## src/rtl/fir_tx_sequencer_if.sv

```systemverilog
// rtl/fir_tx_sequencer_if.sv - control/status bundle between the host and the FIR tx sequencer
interface fir_tx_sequencer_if #(
  parameter int NB_DIV = 8
);
  logic              i_start;
  logic              i_stop;
  logic [NB_DIV-1:0] i_div;
  logic              o_enable;
  logic              o_valid;
  logic              o_prbs;
  logic              o_busy;
  logic [1:0]        o_state;
  logic [15:0]       o_sym_count;

  modport master (
    output i_start, i_stop, i_div,
    input  o_enable, o_valid, o_prbs, o_busy, o_state, o_sym_count
  );

  modport slave (
    input  i_start, i_stop, i_div,
    output o_enable, o_valid, o_prbs, o_busy, o_state, o_sym_count
  );
endinterface

```

## src/rtl/fir_tx_sequencer.sv

```systemverilog
// rtl/fir_tx_sequencer.sv - sample tick, symbol strobe and PRBS9 source with flush/drain framing
module fir_tx_sequencer #(
  parameter int         OVER_SAMP = 8,
  parameter int         NB_COUNT  = 3,
  parameter int         N_BAUDS   = 7,
  parameter int         NB_DIV    = 8,
  parameter logic [8:0] PRBS_SEED = 9'h1FF
) (
  input  logic                clk,
  input  logic                i_rst,
  fir_tx_sequencer_if.slave   bus
);

  typedef enum logic [1:0] {
    ST_IDLE  = 2'd0,
    ST_FLUSH = 2'd1,
    ST_RUN   = 2'd2,
    ST_DRAIN = 2'd3
  } state_t;

  localparam int                    NB_LEFT    = $clog2(N_BAUDS + 1);
  localparam logic [NB_LEFT-1:0]    LEFT_LAST  = NB_LEFT'(N_BAUDS - 1);
  localparam logic [NB_COUNT-1:0]   PHASE_LAST = NB_COUNT'(OVER_SAMP - 1);

  state_t              r_state;
  logic [NB_DIV-1:0]   r_div_reg;
  logic [NB_DIV-1:0]   r_div_cnt;
  logic [NB_COUNT-1:0] r_phase;
  logic [8:0]          r_lfsr;
  logic                r_stop_pend;
  logic [NB_LEFT-1:0]  r_sym_left;
  logic [15:0]         r_sym_count;
  logic                r_enable;
  logic                r_valid;
  logic                r_prbs;

  state_t w_next_state;
  logic   w_start_ok;
  logic   w_to_drain;
  logic   w_tick;
  logic   w_en;
  logic   w_sym;

  // Ticks are dropped on the edge that returns to IDLE so no enable leaks into IDLE.
  assign w_tick = (r_state != ST_IDLE) && (r_div_cnt == r_div_reg);
  assign w_en   = w_tick && (w_next_state != ST_IDLE);
  assign w_sym  = w_en && (r_phase == PHASE_LAST);

  always_ff @(posedge clk) begin
    if (i_rst) begin
      r_state <= ST_IDLE;
    end else begin
      r_state <= w_next_state;
    end
  end

  // Flush/drain accounting acts on the cycle the strobe is visible, one clk after it is issued.
  always_comb begin
    w_next_state = r_state;
    w_start_ok   = 1'b0;
    w_to_drain   = 1'b0;
    case (r_state)
      ST_IDLE: begin
        if (bus.i_start) begin
          w_next_state = ST_FLUSH;
          w_start_ok   = 1'b1;
        end
      end
      ST_FLUSH: begin
        if (r_valid && (r_sym_left == LEFT_LAST)) begin
          if (r_stop_pend) begin
            w_next_state = ST_DRAIN;
            w_to_drain   = 1'b1;
          end else begin
            w_next_state = ST_RUN;
          end
        end
      end
      ST_RUN: begin
        if (r_valid && r_stop_pend) begin
          w_next_state = ST_DRAIN;
          w_to_drain   = 1'b1;
        end
      end
      ST_DRAIN: begin
        if (r_valid && (r_sym_left == LEFT_LAST)) begin
          w_next_state = ST_IDLE;
        end
      end
      default: w_next_state = ST_IDLE;
    endcase
  end

  always_ff @(posedge clk) begin
    if (i_rst) begin
      r_div_reg   <= '0;
      r_div_cnt   <= '0;
      r_phase     <= '0;
      r_lfsr      <= PRBS_SEED;
      r_stop_pend <= 1'b0;
      r_sym_left  <= '0;
      r_sym_count <= '0;
      r_enable    <= 1'b0;
      r_valid     <= 1'b0;
      r_prbs      <= 1'b0;
    end else begin
      r_enable <= w_en;
      r_valid  <= w_sym;
      r_prbs   <= w_sym && (r_state == ST_RUN) && r_lfsr[8];

      // Phase is never cleared on start so it stays lock-stepped with the FIR.
      if (w_en) begin
        r_phase <= (r_phase == PHASE_LAST) ? '0 : r_phase + 1'b1;
      end

      if (w_start_ok) begin
        r_div_reg <= bus.i_div;
        r_div_cnt <= '0;
      end else if (r_state != ST_IDLE) begin
        r_div_cnt <= w_tick ? '0 : r_div_cnt + 1'b1;
      end

      if (w_start_ok) begin
        r_lfsr      <= PRBS_SEED;
        r_sym_count <= '0;
      end else if (w_sym && (r_state == ST_RUN)) begin
        r_lfsr <= {r_lfsr[7:0], r_lfsr[8] ^ r_lfsr[4]};
        if (r_sym_count != 16'hFFFF) begin
          r_sym_count <= r_sym_count + 16'd1;
        end
      end

      if (w_start_ok || w_to_drain) begin
        r_sym_left <= '0;
      end else if (r_valid && ((r_state == ST_FLUSH) || (r_state == ST_DRAIN))) begin
        r_sym_left <= r_sym_left + 1'b1;
      end

      if ((r_state == ST_DRAIN) && (w_next_state == ST_IDLE)) begin
        r_stop_pend <= 1'b0;
      end else if (bus.i_stop && ((r_state == ST_FLUSH) || (r_state == ST_RUN))) begin
        r_stop_pend <= 1'b1;
      end
    end
  end

  assign bus.o_enable    = r_enable;
  assign bus.o_valid     = r_valid;
  assign bus.o_prbs      = r_prbs;
  assign bus.o_busy      = (r_state != ST_IDLE);
  assign bus.o_state     = r_state;
  assign bus.o_sym_count = r_sym_count;

endmodule

```

## src/flat_wrapper.sv

```systemverilog
// flat-port wrapper written by rule: the top's interface ports become plain ports
module fir_tx_sequencer_flat 
#(
  parameter int         OVER_SAMP = 8,
  parameter int         NB_COUNT  = 3,
  parameter int         N_BAUDS   = 7,
  parameter int         NB_DIV    = 8,
  parameter logic [8:0] PRBS_SEED = 9'h1FF
)
  (clk, i_rst, bus_i_start, bus_i_stop, bus_i_div, bus_o_enable, bus_o_valid, bus_o_prbs, bus_o_busy, bus_o_state, bus_o_sym_count);
  fir_tx_sequencer_if #(.NB_DIV(NB_DIV)) bus_i ();
  input  logic clk;
  input  logic i_rst;
  input wire logic [$bits(bus_i.i_start)-1:0] bus_i_start;
  input wire logic [$bits(bus_i.i_stop)-1:0] bus_i_stop;
  input wire logic [$bits(bus_i.i_div)-1:0] bus_i_div;
  output wire logic [$bits(bus_i.o_enable)-1:0] bus_o_enable;
  output wire logic [$bits(bus_i.o_valid)-1:0] bus_o_valid;
  output wire logic [$bits(bus_i.o_prbs)-1:0] bus_o_prbs;
  output wire logic [$bits(bus_i.o_busy)-1:0] bus_o_busy;
  output wire logic [$bits(bus_i.o_state)-1:0] bus_o_state;
  output wire logic [$bits(bus_i.o_sym_count)-1:0] bus_o_sym_count;
  assign bus_i.i_start = bus_i_start;
  assign bus_i.i_stop = bus_i_stop;
  assign bus_i.i_div = bus_i_div;
  assign bus_o_enable = bus_i.o_enable;
  assign bus_o_valid = bus_i.o_valid;
  assign bus_o_prbs = bus_i.o_prbs;
  assign bus_o_busy = bus_i.o_busy;
  assign bus_o_state = bus_i.o_state;
  assign bus_o_sym_count = bus_i.o_sym_count;
  fir_tx_sequencer #(.OVER_SAMP(OVER_SAMP), .NB_COUNT(NB_COUNT), .N_BAUDS(N_BAUDS), .NB_DIV(NB_DIV), .PRBS_SEED(PRBS_SEED)) u_core (.clk(clk), .i_rst(i_rst), .bus(bus_i));
endmodule
```

## config.mk

```make
export PLATFORM = asap7
export DESIGN_NAME = fir_tx_sequencer_flat
export DESIGN_NICKNAME = d
export VERILOG_FILES = /design/src/rtl/fir_tx_sequencer_if.sv /design/src/rtl/fir_tx_sequencer.sv /design/src/flat_wrapper.sv
export SDC_FILE = /design/constraint.sdc
export NUM_CORES = 1
export LEC_CHECK = 0
export BUFFER_PORTS_ARGS = -buffer_cell BUFx4_ASAP7_75t_R
export CAP_MARGIN = 40
export CORE_ASPECT_RATIO = 1.1
export CORE_UTILIZATION = 63
export CORNER = TC
export DETAILED_ROUTE_END_ITERATION = 10
export HOLD_SLACK_MARGIN = 2.0
export PLACE_DENSITY = 0.87
export SYNTH_ARGS = -nofsm -noshare
export SYNTH_HDL_FRONTEND = slang
export SYNTH_SLANG_ARGS = --single-unit
```

## constraint.sdc

```tcl
# times in ps, capacitances in fF
create_clock -name clk -period 520 [get_ports clk]
set_input_delay 104 -clock clk [delete_from_list [all_inputs] [get_ports clk]]
set_output_delay 104 -clock clk [all_outputs]
set_load 5 [all_outputs]
```

==> impl_metrics.toml, run 1 <==
[critical_path]
rr_endpoint = "u_core.bus.o_sym_count[15]$_SDFFE_PP0P_"
cp.required_ps = 561
crit_end = "u_core.bus.o_sym_count[15]$_SDFFE_PP0P_"
critPathKind = "reg -> reg"
critPathMaxStageDelay_ps = 89
reg2reg_depth = 7
slowest_stage = "DFFHQNx1"
worst-path-max-fanout = 19
cp.arrival_ps = 409
worstPathCellList = "AND2x4 -> INVx6 -> NAND2x1 -> OR3x2 -> OR3x1 -> OR4x1 -> AOI21x1"
crit_path_end_kind = "register"
cp-start-kind = "register"
crit_start = "u_core.bus.o_state[1]$_SDFF_PP0_"
r2r_slack_ps = 151
r2r_start = "u_core.bus.o_state[1]$_SDFF_PP0_"

[clocking]
cts_root_buffer = "BUFx2"
ctsLongestPathBuffers = 2
cts_buffers = 5
h-tree-depth = 2
post-cts-setup-buffers = 0
cts_resized = 0
clkSinkCount = 53
clk_pin_slew_ps = 48
clk_latency_ps = 59
cts_tree = "built"
hold_buffers = 0

[drt]
ant_nets = 0
wirelength_m2_um = 233
first_pass_iters = 2
m4_length_um = 39
routed_wl_um = 594
wire_per_inst_um = 1.59
drtIter0Drc = 56
highest_layer = "M5"
num_vias = 2447
wl_m3_um = 304
viasPerCell = 6.54
route.detailed.drc = 0

[job]
maxCapViolations = 0

[synthesis]
synth_top_area_share_pct = 41.4
synth_ff_type = "DFFHQNx1"
synth.most_common_cell = "DFFHQNx1"
synthArstFlopShare_pct = 0
synthCells = 281
syn_area_per_cell_um2 = 0.133
yosys_warnings = 1
synth_seq_cells = 53
synth.distinct_cells = 35
ys_seq_area_share_pct = 41.4
synthesis.area_um2 = 37.3
synth_common_cells = "53 x DFFHQNx1, 40 x INVx1, 27 x NAND2x1"
synth_nets = 293
yosys.area.top_type = "DFFHQNx1"
synth_area_leaders = "DFFHQNx1 41%, NAND2x1 6.3%, INVx1 4.7%, AND3x1 4.5%, AO21x1 4.2%"

[final_layout]
area_growth_pct = 13.4
diodes = 0
finalNetCount = 327
finalNonFillerCells = 374
drive_gt1_share_pct = 34.8
final_util_pct = 74.2
largest_register_ffs = 16

[global_route]
first_global_vias = 2308
grt_max_degree = 20
grt-ovfl-total = 0
grt_first_pass_wirelength_um = 1030
gr-usage-all-layers_pct = 8.24

[sta]
drv_slew = 0
finClkSkew_ps = 7.12
relSlewSlack_pct = 53.5
finalCritPeriodShare_pct = 70.9
setup_viol = 0
grt_setup_unrepaired = "false"
min_period_ps = 369
max_freq_ghz = 2.71
tns_ps = 0
worstMarginPinSlew_ps = 149
finalHoldViolations = 0

[floorplanning]
dieWidth_um = 9.34
dieHeight_um = 10.1
row_count = 29
coreArea_um2 = 57.1
num_io_pins = 34
die_area_um2 = 94.0
initial_utilization_pct = 65.4

[power_and_ir_drop]
ir_drop_mv = 1.42
p_leak_nw = 40.2
power.density_nw_per_um2 = 4770

[place]
gp_congestion = 0.517
dp_hpwl_um = 447
io_buffers = 33
dp_cells = 366

[worst_hold_path]
hold_path.class = "in -> reg"
hp-start = "i_rst"

[status]
outcome = "complete, no violations"
==> layout make-up <==
class	count	area [um2]
multi-input combinational	180	19.1
sequential	53	15.5
fill	305	14.8
timing repair buffer	34	3.46
inverter	41	1.87
tap	58	1.69
clock buffer	6	0.569
clock inverter	2	0.146
==> worst max-delay path, delay by kind of cell, from the launching register on <==
family	cells	cell delay, ps
and+or+nand+nor	5	233
buffers and inverters	1	12
AOI/OAI and AO/OA	1	13
DFF	1	89
==> worst min path at each step <==
stage,slack [ps],end,depth (start not counted)
2_1_floorplan,55,u_core.bus.o_sym_count[15]$_SDFFE_PP0P_,1
3_3_place_gp,57,u_core.bus.o_sym_count[15]$_SDFFE_PP0P_,1
3_5_place_dp,59,u_core.bus.o_sym_count[15]$_SDFFE_PP0P_,1
4_1_cts,54,u_core.bus.o_state[0]$_SDFF_PP0_,2
5_1_grt,54,u_core.bus.o_state[0]$_SDFF_PP0_,2
6_report,55,u_core.bus.o_state[0]$_SDFF_PP0_,2
==> routing by layer <==
| layer | global-route usage, % | vias up |
|---|---|---|
| M7 | 0 | - |
| M6 | 0 | 0 |
| M5 | 2.35 | 0 |
| M4 | 2.56 | 21 |
| M3 | 17.4 | 99 |
| M2 | 17.6 | 1316 |
| M1 | - | 1011 |
==> placed cells by master (no fill, tap or decap), types with 2 or more instances in the layout <==
cell type / instances
DFFHQNx1: 53
INVx1: 40
BUFx4: 33
NAND2x1: 27
AND3x1: 19
AO21x1: 18
OR3x1: 15
OA211x2: 13
AND2x2: 10
OR2x2: 10
XNOR2x2: 9
XOR2x2: 8
OAI21x1: 8
OR4x1: 5
NOR2x1: 5
BUFx2: 5
OR5x1: 4
OA21x2: 4
OR2x4: 4
AOI211x1: 3
AND4x1: 3
AND5x1: 2
AOI21x1: 2
OR5x2: 2
INVx3: 2
==> per-stage QoR <==
stage,cell area [um2],worst slack (ps),total power [mW],hold WS (ps)
5_1_grt,42.3,141,0.206,54.3
3_3_place_gp,41.6,158,0.149,57.4
2_1_floorplan,37.3,193,0.145,54.7
6_report,42.3,151,0.202,54.5
3_5_place_dp,41.6,153,0.149,58.6
4_1_cts,42.3,153,0.202,54.0
==> cell families after synthesis <==
logic type                Yosys count  synth area share, %
and+or+nand+nor                   111                 28.4
AOI/OAI and AO/OA                  51                 15.2
DFF                                53                 41.4
xor gates and xnor gates           18                 7.78
buffers and inverters              48                 7.27
==> power by group <==
group          internal, mW  total, mW  switching [mW]
clock                0.0196     0.0583          0.0387
combinational       0.00990     0.0194         0.00946
sequential            0.122      0.124         0.00240
Power figures use the tool's default switching activity.
==> inputs of run 2 (changes only) <==
ABC_AREA = 1   (was not set)
CORE_UTILIZATION = 60   (was 63)
PLACE_DENSITY = 0.82   (was 0.87)
clock period = 365 ps   (was 520 ps; I/O delays follow)
==> run 2 against run 1 <==
Combinational power up 120%. Worst setup slack got worse by 140 ps. Sequential power grew 44%. Clock-buffer cell count up 2. Cell area grew 24%. Global-route usage fell by 0.52 points. Synthesized cell count up 22%. Flip-flop and latch count unchanged. Clock skew down 0.48 ps. Critical path type unchanged. Critical endpoint is now u_core.r_lfsr[8]$_SDFFE_PP1P_. Largest power group unchanged. Highest routed layer unchanged.
==> impl_metrics.toml, run 2 <==
[synthesis]
synth_area_leaders = "DFFHQNx1 33%, XOR2x2 7.9%, NAND2x1 7.3%, NOR2x1 6.2%, NAND3x1 5.5%"
synth_top_area_share_pct = 33.3
synthesis.area_um2 = 46.5
ys_seq_area_share_pct = 33.3
synthSimpleGateAreaFrac_pct = 33.8
synth.most_common_cell = "DFFHQNx1"
synthAdderAreaFrac_pct = 0
synth_common_cells = "53 x DFFHQNx1, 39 x NAND2x1, 36 x INVx1"
synth_nets = 355
synth_ff_type = "DFFHQNx1"
synth-xor-area-share_pct = 9.67
syn_area_per_cell_um2 = 0.135
synth_compound_area_share_pct = 15.0
synthCells = 343
synth.distinct_cells = 30
synthArstFlopShare_pct = 0
yosys_warnings = 1
yosys.area.top_type = "DFFHQNx1"
synth_comb_area_leader = "simple AND/OR/NAND/NOR gates"
synth_seq_cells = 53

[final_layout]
largest_register_ffs = 16
finalNetCount = 391
area_growth_pct = 12.6
design_area_um2 = 52.3
drive_gt1_share_pct = 36.8
final_util_pct = 70.6
multiInputGateArea_um2 = 27.1
seqCellArea_um2 = 15.5
diodes = 0
layout_commonest_cell = "DFFHQNx1"
num-fill-cells = 391
mostFrequentLayoutCells = "53 x DFFHQNx1, 39 x NAND2x1, 36 x INVx1, 33 x NOR2x1, 33 x BUFx4"

[floorplanning]
dieWidth_um = 10.4
initial_utilization_pct = 62.7
num_io_pins = 34
die_area_um2 = 117
dieHeight_um = 11.2
coreArea_um2 = 74.1
row_count = 33

[critical_path]
r2r_start = "u_core.bus.o_state[1]$_SDFF_PP0_"
cp.arrival_ps = 398
reg2reg_depth = 10
slowest_stage = "DFFHQNx1"
worst-path-max-fanout = 11
critPathKind = "reg -> reg"
cp-start-kind = "register"
worstPathCellList = "NAND2x1 -> NOR2x1 -> INVx1 -> NAND2x1 -> NOR2x1 -> NOR2x2 -> NAND3x2 -> BUFx3 -> NAND2x1 -> NAND2x1"
rr_endpoint = "u_core.r_lfsr[8]$_SDFFE_PP1P_"
crit_path_end_kind = "register"
path_common_cell = "NAND2x1"
r2r_slack_ps = 14
critPathMaxStageDelay_ps = 93
cp.required_ps = 412

[sta]
finalHoldViolations = 0
finClkSkew_ps = 6.63
worstMarginPinSlew_ps = 85.9
finalCritPeriodShare_pct = 96.1
tns_ps = 0
grt_setup_unrepaired = "false"
setup_viol = 0
min_period_ps = 351
max_freq_ghz = 2.85
relSlewSlack_pct = 73.2
drv_slew = 0

[clocking]
hold_buffers = 0
clk_pin_slew_ps = 51
clk_latency_ps = 60
clkSinkCount = 53
cts_tree = "built"
cts_root_buffer = "BUFx2"
cts_resized = 0
h-tree-depth = 2
post-cts-setup-buffers = 0
cts_buffers = 5
ctsLongestPathBuffers = 2

[place]
dp_hpwl_um = 539
io_buffers = 33
gp_congestion = 0.542
placed_cell_area_um2 = 51.0

[drt]
first_pass_iters = 3
wire_per_inst_um = 1.54
routed_wl_um = 686
drtIter0Drc = 69
wirelength_m2_um = 274
route.detailed.drc = 0
viasPerCell = 6.22
m4_length_um = 38
num_vias = 2776
wl_m3_um = 355
ant_nets = 0

[global_route]
grt_max_degree = 18
first_global_vias = 2762
grt_first_pass_wirelength_um = 1200
grt-ovfl-total = 0
gr-usage-all-layers_pct = 7.72

[worst_hold_path]
hp-start = "i_rst"
min_to = "u_core.bus.o_state[0]$_SDFF_PP0_"
hold_path.class = "in -> reg"
hold_depth = 2

[power_and_ir_drop]
p_leak_nw = 48.8
sequentialPowerShare_pct = 50.9
finalPower_mw = 0.349
intPower_mw = 0.265
combPwrFrac_pct = 12.4
clock_power_share_pct = 36.7
power.density_nw_per_um2 = 6670
p_sw_share_pct = 24.0
power.switching_mw = 0.0836
ir_drop_mv = 2.99

[status]
outcome = "complete, no violations"

[job]
maxCapViolations = 0
## run 2: cell count changes after synthesis, moves of 10 or more
cell	before	now
AO21x1	18	3
AOI21x1	2	19
NAND2x1	27	39
NAND2x2	0	10
NAND3x1	0	16
NOR2x1	5	33
OAI21x1	8	18
OR3x1	15	5
XOR2x2	8	23
## run 2: how the worst max path moves through the flow
stage | start | cells after the start | end
6_report | u_core.bus.o_state[1]$_SDFF_PP0_ | 10 | u_core.r_lfsr[8]$_SDFFE_PP1P_
5_1_grt | u_core.bus.o_state[0]$_SDFF_PP0_ | 12 | u_core.r_lfsr[8]$_SDFFE_PP1P_
4_1_cts | u_core.bus.o_state[1]$_SDFF_PP0_ | 10 | u_core.r_lfsr[8]$_SDFFE_PP1P_
3_5_place_dp | u_core.bus.o_state[1]$_SDFF_PP0_ | 10 | u_core.r_lfsr[8]$_SDFFE_PP1P_
3_3_place_gp | u_core.bus.o_state[1]$_SDFF_PP0_ | 10 | u_core.r_lfsr[8]$_SDFFE_PP1P_
2_1_floorplan | u_core.bus.o_state[0]$_SDFF_PP0_ | 12 | u_core.r_lfsr[6]$_SDFFE_PP1P_
## run 2: metrics by stage
| step | hold slack [ps] | std cells | setup WS, ps |
|---|---|---|---|
| 3_3_place_gp | 53.3 | 438 | 21.1 |
| 6_report | 28.3 | 446 | 14.3 |
| 5_1_grt | 23.6 | 446 | 0.138 |
| 3_5_place_dp | 54.3 | 438 | 18.7 |
| 2_1_floorplan | 52.3 | 343 | 59.1 |
| 4_1_cts | 26.7 | 446 | 13.8 |
## run 2: logic make-up after synthesis
| family | Yosys count |
|---|---|
| AOI/OAI and AO/OA | 62 |
| xor gates and xnor gates | 28 |
| buffers and inverters | 55 |
| DFF | 53 |
| and+or+nand+nor | 145 |
## run 2: power groups by stage
stage | Combinational [mW] | Clock, mW | Sequential [mW]
floorplan | 0.0375 | 0 | 0.185
global placement | 0.0431 | 0 | 0.186
finish | 0.0433 | 0.128 | 0.178
detailed placement | 0.0435 | 0 | 0.186
global route | 0.0454 | 0.134 | 0.178
CTS | 0.0436 | 0.129 | 0.178
## run 2: layer usage
metal | vias to the layer above | global-route usage, % | part of all wire [%]
M7 | - | 0 | 0
M1 | 1158 | - | -
M4 | 18 | 2.39 | 5.5
M5 | 0 | 1.90 | 2.6
M3 | 91 | 16.3 | 52
M2 | 1509 | 16.7 | 40
M6 | 0 | 0 | 0
## run 2: worst max-delay path: cells and delay by family (launching register included)
family                 cells  cell delay (ps)
and+or+nand+nor            8              188
DFF                        1               93
buffers and inverters      2               54
## run 2: final cells by class
type	count	share of cell area, %
flip-flops and latches	53	29.5
clock buffers	8	2.51
inverters	42	4.10
multi-input cells	235	51.9
repair buffers	42	8.28
well taps	66	3.68
==> inputs of run 3 (changes only) <==
CORE_UTILIZATION = 35   (was 60)
PLACE_DENSITY = not set   (was 0.82)
==> run 3 against run 2 <==
Clock skew fell by 2.0 ps. Register-to-register slack improved by 9.8 ps. Sequential power barely moved. Critical path type unchanged. Critical endpoint is now u_core.bus.o_sym_count[8]$_SDFFE_PP0P_.
==> impl_metrics.toml, run 3 (synthesis gave the netlist of run 2 again) <==
[final_layout]
mostFrequentLayoutCells = "52 x DFFHQNx1, 39 x NAND2x1, 38 x BUFx4, 36 x INVx1, 33 x NOR2x1"
num-fill-cells = 613
area_growth_pct = 13.2
finalNetCount = 391
final_util_pct = 40.6
diodes = 0
layout_commonest_cell = "DFFHQNx1"
drive_gt1_share_pct = 37.1
largest_register_ffs = 16

[place]
dpl_worst_slack_ps = 19.8
io_buffers = 33
gp_congestion = 0.522
dp_hpwl_um = 537

[clocking]
h-tree-depth = 2
ctsLongestPathBuffers = 2
cts_resized = 0
cts_root_buffer = "BUFx4"
hold_buffers = 0
clk_pin_slew_ps = 32
clkSinkCount = 53
clk_latency_ps = 62
cts_tree = "built"
post-cts-setup-buffers = 0
cts_buffers = 5

[sta]
min_period_ps = 341
finalCritPeriodShare_pct = 93.4
grt_setup_unrepaired = "false"
finClkSkew_ps = 4.59
finalWorstSetupSlack_ps = 24.1
finalHoldViolations = 0
relSlewSlack_pct = 73.8
tns_ps = 0
worstMarginPinSlew_ps = 83.9
drv_slew = 0
setup_viol = 0
holdWs_ps = 29.0
max_freq_ghz = 2.93

[worst_hold_path]
hold_path.class = "in -> reg"
hp-start = "i_rst"

[power_and_ir_drop]
ir_drop_mv = 2.34
power.density_nw_per_um2 = 6150
p_leak_nw = 48.1

[status]
outcome = "complete, no violations"

[critical_path]
critPathKind = "reg -> reg"
crit_path_end_kind = "register"
slowest_stage = "DFFHQNx2"
critPathMaxStageDelay_ps = 88
r2r_start = "u_core.bus.o_state[0]$_SDFF_PP0_"
worstPathCellList = "BUFx3 -> NAND2x2 -> NOR2x1 -> AOI21x1 -> NAND2x1 -> NOR2x1 -> NOR2x2 -> NAND3x2 -> BUFx6f -> OAI21x1 -> AOI21x1"
crit_start = "u_core.bus.o_state[0]$_SDFF_PP0_"
worst-path-max-fanout = 12
cp.arrival_ps = 388
cp-start-kind = "register"
cp.required_ps = 412

[floorplanning]
num_io_pins = 34
dieWidth_um = 13.0
dieHeight_um = 14.1
initial_utilization_pct = 35.8
row_count = 44
coreArea_um2 = 130
die_area_um2 = 183

[global_route]
gr-usage-all-layers_pct = 5.16
grt_max_degree = 18
grt-ovfl-total = 0
first_global_vias = 2729
grt_first_pass_wirelength_um = 1220

[drt]
first_pass_iters = 3
ant_nets = 0
wire_per_inst_um = 1.48
routed_wl_um = 693
route.detailed.drc = 0
drtIter0Drc = 65
num_vias = 2697
viasPerCell = 5.76

[job]
maxCapViolations = 0
## run 3: changes by cell type in the layout (fill, tap and decap cells not counted)
cell      before  now
BUFx10         0    1
BUFx2          6    0
BUFx24         2    0
BUFx4         33   38
DFFHQNx1      53   52
DFFHQNx2       0    1
INVx5          0    2
## run 3: area by class of cell
cell class | count | area, um2 | area share, %
multi-input cells | 235 | 27.1 | 51.6
clock inverters | 2 | 0.204 | 0.388
clock buffers | 6 | 0.714 | 1.36
well taps | 88 | 2.57 | 4.88
flip-flops and latches | 53 | 15.5 | 29.4
inverters | 42 | 2.14 | 4.08
repair buffers | 42 | 4.33 | 8.24
## run 3: stage by stage
stage          power, mW  std cells  instance area (um2)
3_5_place_dp       0.230        460                 51.6
4_1_cts            0.326        468                 52.6
2_1_floorplan      0.223        343                 46.5
6_report           0.323        468                 52.6
3_3_place_gp       0.230        460                 51.6
5_1_grt            0.334        468                 52.6
## run 3: final timing paths
check                           slack [ps]  depth (start not counted)                                endpoint
worst max-delay path                    24                         11  u_core.bus.o_sym_count[8]$_SDFFE_PP0P_
worst min-delay path                    29                          2        u_core.bus.o_state[0]$_SDFF_PP0_
worst max register to register          24                         11  u_core.bus.o_sym_count[8]$_SDFFE_PP0P_
worst min register to register          53                          1          u_core.r_phase[1]$_SDFFE_PP0P_
## run 3: metal layers
layer  global-route usage [%]  part of all wire (%)  routed length [um]
M2                       12.1                    45                 312
M3                       9.53                    46                 321
M4                       1.99                   6.3                  44
M5                       1.67                   2.3                  16
M6                          0                     0                   0
M7                          0                     0                   0
## run 3: worst max-delay path, delay by kind of cell, from the launching register on
family | cells | cell delay, ps
and+or+nand+nor | 6 | 122
buffers and inverters | 2 | 69
DFF | 1 | 88
AOI/OAI and AO/OA | 3 | 43
## run 3: where the power goes
part	switching, mW	internal (mW)	leakage (nW)	total, mW
clock	0.0615	0.0401	1.16	0.102
combinational	0.0224	0.0204	35.3	0.0429
sequential	0.00413	0.175	11.7	0.179
total	0.0880	0.235	48.1	0.323
